File: config.mk
export PLATFORM = asap7
export DESIGN_NAME = fmdll_div_gen_flat
export DESIGN_NICKNAME = d
export VERILOG_FILES = /design/src/rtl/fmdll_div_gen_pkg.sv /design/src/rtl/fmdll_div_gen_if.sv /design/src/rtl/fmdll_div_gen_phase_cnt.sv /design/src/rtl/fmdll_div_gen.sv /design/src/flat_wrapper.sv
export SDC_FILE = /design/constraint.sdc
export NUM_CORES = 1
export LEC_CHECK = 0
export BUFFER_PORTS_ARGS = -buffer_cell BUFx4_ASAP7_75t_R
export CAP_MARGIN = 20
export CORE_ASPECT_RATIO = 1.2
export CORE_MARGIN = 1
export CORE_UTILIZATION = 50
export CORNER = BC
export CTS_CLUSTER_DIAMETER = 20
export DETAILED_ROUTE_END_ITERATION = 8
export GPL_TIMING_DRIVEN = 0
export HOLD_SLACK_MARGIN = 8.0
export PLACE_DENSITY = 0.74
export SLEW_MARGIN = 0
export SYNTH_ARGS = -nofsm -noshare
export SYNTH_HDL_FRONTEND = slang
export SYNTH_SLANG_ARGS = --single-unit
File: constraint.sdc
# times in ps, capacitances in fF
create_clock -name clk -period 246 [get_ports clk]
set_input_delay 49.2 -clock clk [delete_from_list [all_inputs] [get_ports clk]]
set_output_delay 49.2 -clock clk [all_outputs]
set_load 2 [all_outputs]
File: src/rtl/fmdll_div_gen_pkg.sv
// Shared state encoding, minimum ratio and ratio clamp for the FMDLL divider/strobe generator.
// DIVM_STRETCH_EN selects the two-cycle div_m strobe, which needs a minimum ratio of 3.
package fmdll_pkg;

   typedef enum logic [1:0] {
      IDLE  = 2'd0,
      RUN   = 2'd1,
      RECFG = 2'd2
   } fmdll_state_e;

`ifdef DIVM_STRETCH_EN
   localparam int unsigned MIN_RATIO = 3;
`else
   localparam int unsigned MIN_RATIO = 2;
`endif

   // Ratios below MIN_RATIO would make back-to-back strobes overlap or vanish.
   function automatic logic [31:0] clamp_ratio(input logic [31:0] r);
      return (r < MIN_RATIO) ? MIN_RATIO : r;
   endfunction

endpackage

File: src/rtl/fmdll_div_gen_if.sv
// Control/status bundle between the hold-control requester and the divider generator.
// Every status signal is driven straight from a register inside the generator.
interface fmdll_div_gen_if #(
   parameter int N_W = 6
);
   logic           en;
   logic           cfg_req;
   logic [N_W-1:0] cfg_ratio;
   logic           cfg_m;
   logic           cfg_ack;
   logic           clk2;
   logic           clk4;
   logic           div_m;
   logic           m;
   logic           frame_busy;

   modport master (
      output en, cfg_req, cfg_ratio, cfg_m,
      input  cfg_ack, clk2, clk4, div_m, m, frame_busy
   );

   modport slave (
      input  en, cfg_req, cfg_ratio, cfg_m,
      output cfg_ack, clk2, clk4, div_m, m, frame_busy
   );
endinterface

File: src/rtl/fmdll_div_gen_phase_cnt.sv
// Modulo-N frame counter with frame-aligned f/2 and f/4 phases; phases update with the count.
// No backpressure: run_i gates counting, realign_i forces the frame-start state.
module fmdll_phase_cnt #(
   parameter int N_W = 6
) (
   input  logic           clk,
   input  logic           rst,
   input  logic           run_i,
   input  logic           realign_i,
   input  logic [N_W-1:0] ratio_i,
   output logic           clk2_o,
   output logic           clk4_o,
   output logic           wrap_o
);

   localparam logic [N_W-1:0] ONE = N_W'(1);

   logic [N_W-1:0] cnt_q, cnt_d;
   logic           clk2_q, clk2_d;
   logic           clk4_q, clk4_d;

   assign wrap_o = run_i && (cnt_q == (ratio_i - ONE));

   // A wrap returns both phases to 0 so each frame starts at phase 0.
   always_comb begin
      cnt_d  = cnt_q;
      clk2_d = clk2_q;
      clk4_d = clk4_q;
      if (realign_i || wrap_o) begin
         cnt_d  = '0;
         clk2_d = 1'b0;
         clk4_d = 1'b0;
      end else if (run_i) begin
         cnt_d  = cnt_q + ONE;
         clk2_d = ~clk2_q;
         clk4_d = clk4_q ^ clk2_q;
      end
   end

   always_ff @(posedge clk or posedge rst) begin
      if (rst) begin
         cnt_q  <= '0;
         clk2_q <= 1'b0;
         clk4_q <= 1'b0;
      end else begin
         cnt_q  <= cnt_d;
         clk2_q <= clk2_d;
         clk4_q <= clk4_d;
      end
   end

   assign clk2_o = clk2_q;
   assign clk4_o = clk4_q;

endmodule

File: src/rtl/fmdll_div_gen.sv
// FMDLL phase/strobe generator: IDLE/RUN/RECFG FSM, req/ack reconfiguration at frame wrap; all outputs 1-cycle registered.
// cfg_req is held by the requester until cfg_ack; DIVM_STRETCH_EN stretches div_m to two cycles.
module fmdll_div_gen
   import fmdll_pkg::*;
#(
   parameter int   N_W   = 6,
   parameter int   N_DEF = 8,
   parameter logic M_DEF = 1'b0
) (
   input  logic            clk,
   input  logic            rst,
   fmdll_div_gen_if.slave  bus_if
);

   localparam logic [1:0]     ST_IDLE   = IDLE;
   localparam logic [1:0]     ST_RUN    = RUN;
   localparam logic [1:0]     ST_RECFG  = RECFG;
   localparam logic [N_W-1:0] RATIO_RST = N_W'(clamp_ratio(32'(N_DEF)));

   logic [1:0]     state_q, state_d;
   logic [N_W-1:0] ratio_q, ratio_d;
   logic           m_q, m_d;
   logic           ack_q, ack_d;
   logic           busy_q, busy_d;
   logic           div_m_q, div_m_d;
   logic           wrap;
   logic           clk2, clk4;

   fmdll_phase_cnt #(
      .N_W (N_W)
   ) u_phase_cnt (
      .clk       (clk),
      .rst       (rst),
      .run_i     (state_q == ST_RUN),
      .realign_i (state_q != ST_RUN),
      .ratio_i   (ratio_q),
      .clk2_o    (clk2),
      .clk4_o    (clk4),
      .wrap_o    (wrap)
   );

   // cfg_req is only looked at in IDLE or on the last cycle of a frame.
   always_comb begin
      state_d = state_q;
      ratio_d = ratio_q;
      m_d     = m_q;
      case (state_q)
         ST_IDLE: begin
            if (bus_if.cfg_req) begin
               state_d = ST_RECFG;
            end else if (bus_if.en) begin
               state_d = ST_RUN;
            end
         end
         ST_RUN: begin
            if (wrap) begin
               if (bus_if.cfg_req) begin
                  state_d = ST_RECFG;
               end else if (!bus_if.en) begin
                  state_d = ST_IDLE;
               end
            end
         end
         ST_RECFG: begin
            ratio_d = N_W'(clamp_ratio(32'(bus_if.cfg_ratio)));
            m_d     = bus_if.cfg_m;
            state_d = bus_if.en ? ST_RUN : ST_IDLE;
         end
         default: state_d = ST_IDLE;
      endcase
   end

   assign ack_d  = (state_d == ST_RECFG);
   assign busy_d = (state_d == ST_RUN);

`ifdef DIVM_STRETCH_EN
   logic wrap_dly_q;

   // The second strobe cycle follows the wrap whatever state comes next.
   always_ff @(posedge clk or posedge rst) begin
      if (rst) begin
         wrap_dly_q <= 1'b0;
      end else begin
         wrap_dly_q <= wrap;
      end
   end

   assign div_m_d = wrap | wrap_dly_q;
`else
   assign div_m_d = wrap;
`endif

   always_ff @(posedge clk or posedge rst) begin
      if (rst) begin
         state_q <= ST_IDLE;
         ratio_q <= RATIO_RST;
         m_q     <= M_DEF;
         ack_q   <= 1'b0;
         busy_q  <= 1'b0;
         div_m_q <= 1'b0;
      end else begin
         state_q <= state_d;
         ratio_q <= ratio_d;
         m_q     <= m_d;
         ack_q   <= ack_d;
         busy_q  <= busy_d;
         div_m_q <= div_m_d;
      end
   end

   assign bus_if.cfg_ack    = ack_q;
   assign bus_if.clk2       = clk2;
   assign bus_if.clk4       = clk4;
   assign bus_if.div_m      = div_m_q;
   assign bus_if.m          = m_q;
   assign bus_if.frame_busy = busy_q;

endmodule

File: src/flat_wrapper.sv
// flat-port wrapper written by rule: the top's interface ports become plain ports
module fmdll_div_gen_flat import fmdll_pkg::*;
#(
   parameter int   N_W   = 6,
   parameter int   N_DEF = 8,
   parameter logic M_DEF = 1'b0
)
  (clk, rst, bus_if_en, bus_if_cfg_req, bus_if_cfg_ratio, bus_if_cfg_m, bus_if_cfg_ack, bus_if_clk2, bus_if_clk4, bus_if_div_m, bus_if_m, bus_if_frame_busy);
  fmdll_div_gen_if #(.N_W(N_W)) bus_if_i ();
  input  logic clk;
  input  logic rst;
  input wire logic [$bits(bus_if_i.en)-1:0] bus_if_en;
  input wire logic [$bits(bus_if_i.cfg_req)-1:0] bus_if_cfg_req;
  input wire logic [$bits(bus_if_i.cfg_ratio)-1:0] bus_if_cfg_ratio;
  input wire logic [$bits(bus_if_i.cfg_m)-1:0] bus_if_cfg_m;
  output wire logic [$bits(bus_if_i.cfg_ack)-1:0] bus_if_cfg_ack;
  output wire logic [$bits(bus_if_i.clk2)-1:0] bus_if_clk2;
  output wire logic [$bits(bus_if_i.clk4)-1:0] bus_if_clk4;
  output wire logic [$bits(bus_if_i.div_m)-1:0] bus_if_div_m;
  output wire logic [$bits(bus_if_i.m)-1:0] bus_if_m;
  output wire logic [$bits(bus_if_i.frame_busy)-1:0] bus_if_frame_busy;
  assign bus_if_i.en = bus_if_en;
  assign bus_if_i.cfg_req = bus_if_cfg_req;
  assign bus_if_i.cfg_ratio = bus_if_cfg_ratio;
  assign bus_if_i.cfg_m = bus_if_cfg_m;
  assign bus_if_cfg_ack = bus_if_i.cfg_ack;
  assign bus_if_clk2 = bus_if_i.clk2;
  assign bus_if_clk4 = bus_if_i.clk4;
  assign bus_if_div_m = bus_if_i.div_m;
  assign bus_if_m = bus_if_i.m;
  assign bus_if_frame_busy = bus_if_i.frame_busy;
  fmdll_div_gen #(.N_W(N_W), .N_DEF(N_DEF), .M_DEF(M_DEF)) u_core (.clk(clk), .rst(rst), .bus_if(bus_if_i));
endmodule
==> results of run 1 <==
[worst register-to-register path, stage delays in order (launching register included)]
cell	delay, ps
DFFASRHQNx1	61
AND4x2	36
XOR2x2	22
AOI21x1	9
AO211x2	24
BUFx6f	16
AND4x2	24
[cells by family after synthesis]
kind of cell | Yosys count | synth area share (%)
compound gates | 18 | 15.56
buf+inv | 16 | 5.834
simple gates | 31 | 20.16
flops | 18 | 47.90
other cells | 1 | 0.3071
xor+xnor | 9 | 10.24
[through the flow]
| stage | worst slack (ps) | instance area [µm²] | hold WS [ps] | total power [mW] |
|---|---|---|---|---|
| 2_1_floorplan | 53.46 | 14.99 | 45.40 | 0.4080 |
| 3_3_place_gp | 46.04 | 17.85 | 46.83 | 0.4544 |
| 3_5_place_dp | 45.16 | 17.85 | 47.87 | 0.4584 |
| 4_1_cts | 42.08 | 18.24 | 29.46 | 0.5266 |
| 5_1_grt | 36.58 | 18.24 | 29.35 | 0.5438 |
| 6_report | 40.59 | 18.24 | 30.43 | 0.5246 |
[flip-flops by register name, summed over array words and instances (netlist names)]
| signal | flops |
|---|---|
| u_core.u_phase_cnt.cnt_q | 6 |
| u_core.u_phase_cnt.clk4_o | 1 |
| u_core.ratio_q | 6 |
| u_core.bus_if.div_m | 1 |
| u_core.u_phase_cnt.clk2_o | 1 |
| u_core.bus_if.m | 1 |
| u_core.state_q | 2 |
[synth_stat cells]
| master | count | area, µm² |
|---|---|---|
| AO21x1 | 3 | 0.2624 |
| OR5x1 | 1 | 0.1166 |
| OR4x1 | 1 | 0.1021 |
| NOR2x1 | 4 | 0.3499 |
| OR4x2 | 1 | 0.1166 |
| NAND2x1 | 8 | 0.6998 |
| DFFASRHQNx1 | 18 | 6.823 |
| OA21x2 | 6 | 0.6124 |
| OR2x2 | 1 | 0.08748 |
| INVx1 | 14 | 0.6124 |
| TIEHIx1 | 1 | 0.04374 |
| AND4x2 | 2 | 0.2333 |
| AND4x1 | 2 | 0.2041 |
| OAI21x1 | 1 | 0.1166 |
| AOI211x1 | 2 | 0.3499 |
| OR3x1 | 2 | 0.1750 |
| AO221x1 | 1 | 0.1458 |
| XNOR2x2 | 4 | 0.6415 |
| BUFx2 | 1 | 0.07290 |
| AOI21x1 | 1 | 0.1166 |
| BUFx6f | 1 | 0.1458 |
| OA211x2 | 2 | 0.2333 |
| AO211x2 | 1 | 0.2333 |
| AND3x1 | 7 | 0.6124 |
| XNOR2x1 | 1 | 0.1750 |
| AND2x2 | 2 | 0.1750 |
| AOI22x1 | 1 | 0.1458 |
| XOR2x2 | 4 | 0.6415 |
[per-layer routing]
layer / routed length, µm / up-vias / global-route usage, %
M1: - / 366 / -
M2: 83 / 517 / 11.98
M3: 115 / 51 / 11.98
M4: 15 / 16 / 1.731
M5: 15 / 0 / 3.384
M6: 0 / 0 / 0
M7: 0 / - / 0
[power groups by stage]
stage	clock (mW)	combinational (mW)	sequential (mW)
2_1_floorplan	0	0.204	0.204
3_3_place_gp	0	0.243	0.211
3_5_place_dp	0	0.246	0.212
4_1_cts	0.0701	0.248	0.209
5_1_grt	0.0739	0.258	0.212
6_report	0.0693	0.247	0.208
[final timing paths]
kind                                                              end  slack, ps  cells after the start
worst max-delay path            u_core.u_phase_cnt.cnt_q[2]$_DFF_PP0_         41                      6
worst min-delay path                      u_core.state_q[1]$_DFF_PP0_         30                      3
worst max register to register  u_core.u_phase_cnt.cnt_q[2]$_DFF_PP0_         41                      6
worst min register to register    u_core.u_phase_cnt.clk2_o$_DFF_PP0_         48                      1
max in group asynchronous               u_core.ratio_q[3]$_DFFE_PP1P_        157                      2
min in group asynchronous               u_core.bus_if.div_m$_DFF_PP0_         43                      2
[cell type report]
type                            count  area, µm²  share of cell area, %
Multi-Input combinational cell     58      6.546                  35.89
Buffer                              2     0.2187                  1.199
Inverter                           14     0.6124                  3.357
Clock buffer                        4     0.3937                  2.158
Tap cell                           42      1.225                  6.715
Sequential cell                    18      6.823                  37.41
Timing Repair Buffer               16      1.633                  8.953
Tie cell                           18     0.7873                  4.317
[layout by cell type (no fill, tap or decap)]
cell type | Yosys | final
BUFx4 | 0 | 16
BUFx8 | 0 | 1
NOR2x1 | 4 | 4
OA211x2 | 2 | 2
OR4x2 | 1 | 1
TIEHIx1 | 1 | 18
AO21x1 | 3 | 3
OR2x2 | 1 | 1
OR5x1 | 1 | 1
AOI22x1 | 1 | 1
AO211x2 | 1 | 1
AND4x2 | 2 | 2
DFFASRHQNx1 | 18 | 18
AND3x1 | 7 | 7
OR3x1 | 2 | 2
AOI21x1 | 1 | 1
NAND2x1 | 8 | 8
AND2x2 | 2 | 2
XOR2x2 | 4 | 4
AND4x1 | 2 | 2
BUFx6f | 1 | 1
XNOR2x1 | 1 | 1
OA21x2 | 6 | 6
INVx1 | 14 | 14
OAI21x1 | 1 | 1
XNOR2x2 | 4 | 4
AOI211x1 | 2 | 2
OR4x1 | 1 | 1
BUFx2 | 1 | 4
AO221x1 | 1 | 1
==> results.toml, run 1 <==
[place]
gp_congestion = 0.4969
dp.cells = 168
place_hpwl_um = 180.7
portBuffers = 16

[cells_and_area]
areaGrowthSynthToFinish_pct = 28.04
final_nets = 142
layout-drive-gt1-share_pct = 34.62
antennaDiodeCount = 0
fillers = 144
final_util_pct = 66.93
fin_cells = 172

[cts]
insertion_delay_ps = 34
path_clk_slew_ps = 23
cts-root-buf = "BUFx2"
cts_tree = "done"
cts_resized = 0
ctsLongestPathBuffers = 2
htreeDepth = 1
cts.sink_count = 18
cts_inserted_buffers = 3
postCtsSetupBuffers = 0
hold_buffers = 0

[critical_path]
setup.worst_path.class = "reg -> reg"
cp_top_family = "flip-flops"
crit_arrival_ps = 226
critPathMaxStageDelay_ps = 61
crit_fanout = 10
crit_start = "u_core.ratio_q[1]$_DFFE_PP0P_"
start_kind = "flip-flop"
crit_buf_inv = 1
path_cells = "AND4x2, XOR2x2, AOI21x1, AO211x2, BUFx6f, AND4x2"
crit_path_frequent_cell = "AND4x2"
reg2reg_from = "u_core.ratio_q[1]$_DFFE_PP0P_"
worstPathRequired_ps = 267
crit_path_top_delay_cell = "DFFASRHQNx1"
cp-end-kind = "flip-flop"

[global_routing]
grt.total_usage_pct = 5.905
grt_max_degree = 19
grt_pass1_vias = 976
grt_overflow = 0
grt_pass1_wl_um = 412

[worst_hold_path]
hold_path.class = "in -> reg"
holdCritStartpoint = "bus_if_cfg_req"

[yosys]
ys_types = 28
syn-cell-area_um2 = 14.25
ys_seq_area_share_pct = 47.90
yosysWarnings = 1
ys_ff_latch = 18
avgSynthCellArea_um2 = 0.1532
postSynthCellCount = 93

[detailed_routing]
drc = 0
postRouteAntennaNets = 0
drt_iter0_drc = 11
wl_per_cell_um = 1.331
vias = 950
wirelength_um = 229
firstDrtPassIters = 2
drt-vias-per-instance = 5.523

[timing]
finalSetupTns_ps = 0
clock.fmax_ghz = 4.868
worst_clock_skew_ps = 2.930
period_share_pct = 83.50
fin_crit_ps = 205.4
grt_setup_unrepaired = "false"
worst-slew-pin-transition_ps = 110.4
relSlewSlack_pct = 65.50
finalSetupViolCount = 0
hold_viol = 0
drv_slew = 0

[power_and_ir_drop]
ir_drop_mv = 11.50
p_seq_share_pct = 39.7
p_leak_nw = 8.837
swShare_pct = 36.07
p_per_area_nw_per_um2 = 28760
p_int_mw = 0.3353
combPwrFrac_pct = 47.1
p_sw_mw = 0.1892
clkPwrFrac_pct = 13.2

[die]
ios = 17
coreArea_um2 = 27.25
die_h_um = 7.846
initial_utilization_pct = 52.28
die_area_um2 = 53.92
num_rows = 21
die_x_um = 6.872

[flow_run]
drv_cap = 0

[run_status]
status = "finished clean"
No activity file was read; power rests on OpenSTA's default activity.
==> inputs of run 2 (changes only) <==
PLACE_DENSITY = 0.77   (was 0.74)
clock period = 185 ps   (was 246 ps; I/O delays follow)
==> results.toml, run 2 (synthesis gave the netlist of run 1 again) <==
[run_status]
status = "finished, violations left"
violations = "setup timing"

[timing]
finalWorstSetupSlack_ps = -12.80
finalSetupTns_ps = -99.63
fin_crit_ps = 197.8
relSlewSlack_pct = 65.34
period_share_pct = 106.9
drv_slew = 0
finalSetupViolCount = 10
fin_hold_ws_ps = 18.37
clock.fmax_ghz = 5.056
hold_viol = 0
worst-slew-pin-transition_ps = 110.9
worst_clock_skew_ps = 2.477
grt_setup_unrepaired = "true"

[detailed_routing]
wl_m3_um = 128
postRouteAntennaNets = 0
drt_iter0_drc = 6
wl_per_cell_um = 1.347
m4_length_um = 20
drc = 0
drt-vias-per-instance = 5.665
wirelength_um = 237
vias = 997
wirelength_m2_um = 76
firstDrtPassIters = 2

[place]
portBuffers = 16
gp_congestion = 0.5066
place_hpwl_um = 186
preCtsSetupSlack_ps = -12.79

[cts]
htreeDepth = 1
cts.sink_count = 18
cts-root-buf = "BUFx2"
cts_inserted_buffers = 3
ctsLongestPathBuffers = 2
insertion_delay_ps = 33
path_clk_slew_ps = 23
cts_tree = "done"

[critical_path]
setup.worst_path.class = "reg -> reg"
path_cells = "AND4x2, XOR2x2, AOI21x1, AO211x2, BUFx6f, AND4x2"
critPathMaxStageDelay_ps = 59
crit_buf_inv = 1
cp-end-kind = "flip-flop"
start_kind = "flip-flop"
worstPathRequired_ps = 206
cp_top_family = "flip-flops"
crit_path_frequent_cell = "AND4x2"
crit_path_top_delay_cell = "DFFASRHQNx1"
crit_fanout = 6
crit_arrival_ps = 219

[cells_and_area]
layout-drive-gt1-share_pct = 36.57
areaGrowthSynthToFinish_pct = 30.50
final_cell_mix = "18 x DFFASRHQNx1, 18 x TIEHIx1, 16 x BUFx4"
final_util_pct = 68.22
reg_top3 = "u_core.ratio_q (6), u_core.u_phase_cnt.cnt_q (6), u_core.state_q (2)"
antennaDiodeCount = 0
fillers = 137
final_nets = 146

[global_routing]
grt_pass1_vias = 1014
grt_pass1_wl_um = 405
grt_overflow = 0
grt_max_degree = 19
grt.total_usage_pct = 5.882

[power_and_ir_drop]
total_power_mw = 0.7180
ir_drop_mv = 16.25
p_per_area_nw_per_um2 = 38620
p_leak_nw = 9.180

[worst_hold_path]
hold_path.class = "in -> reg"

[die]
die_h_um = 7.846
initial_utilization_pct = 52.28
die_x_um = 6.872
num_rows = 21
ios = 17
coreArea_um2 = 27.25
die_area_um2 = 53.92

[flow_run]
drv_cap = 0
## run 2: cell count changes in the layout (fill, tap and decap cells not counted)
cell / previous run / this run
BUFx3: 0 / 4
## run 2: worst paths after layout
check / startpoint / slack (ps) / cells past startpoint / endpoint
max reg2reg: u_core.ratio_q[1]$_DFFE_PP0P_ / -13 / 6 / u_core.u_phase_cnt.cnt_q[2]$_DFF_PP0_
min in group asynchronous: rst / 32 / 2 / u_core.bus_if.div_m$_DFF_PP0_
min reg2reg: u_core.u_phase_cnt.clk2_o$_DFF_PP0_ / 48 / 1 / u_core.u_phase_cnt.clk2_o$_DFF_PP0_
min: bus_if_cfg_req / 18 / 3 / u_core.state_q[1]$_DFF_PP0_
max in group asynchronous: rst / 108 / 2 / u_core.ratio_q[3]$_DFFE_PP1P_
max: u_core.ratio_q[1]$_DFFE_PP0P_ / -13 / 6 / u_core.u_phase_cnt.cnt_q[2]$_DFF_PP0_
## run 2: final cells by class
type	count	area (µm²)	share of cell area [%]
Buffer	2	0.2187	1.176
Clock buffer	4	0.3937	2.118
Inverter	14	0.6124	3.294
Multi-Input combinational cell	58	6.546	35.22
Sequential cell	18	6.823	36.71
Tap cell	42	1.225	6.588
Tie cell	18	0.7873	4.235
Timing Repair Buffer	20	1.983	10.67
## run 2: routing by layer
layer | track usage (%) | share of wire, %
M4 | 2.182 | 8.4
M2 | 10.71 | 32
M6 | 0 | 0
M5 | 2.740 | 5.1
M3 | 13.12 | 54
M7 | 0 | 0
## run 2: stage by stage
stage               instance area (µm²)  std cells
floorplan                         14.99        110
global placement                  17.85        168
detailed placement                17.85        168
CTS                               18.59        176
global route                      18.59        176
finish                            18.59        176
## run 2: where the power goes
part	internal, mW	leakage, nW	switching (mW)
Sequential	0.206	2.02	0.0702
Combinational	0.210	6.88	0.140
Clock	0.0462	0.283	0.0460
Total	0.462	9.18	0.256
## run 2: repair_timing
action                                  CTS  global route
endpoints found under the setup margin   10            10
pin swaps                                 1             0
gates resized for setup                   1             0
setup buffers                             3             0
hold buffers                              0             0
gates cloned                              1             0
## run 2: tightest hold or removal path: stages
cell      delay [ps]
BUFx4             15
INVx1              7
AOI211x1           7
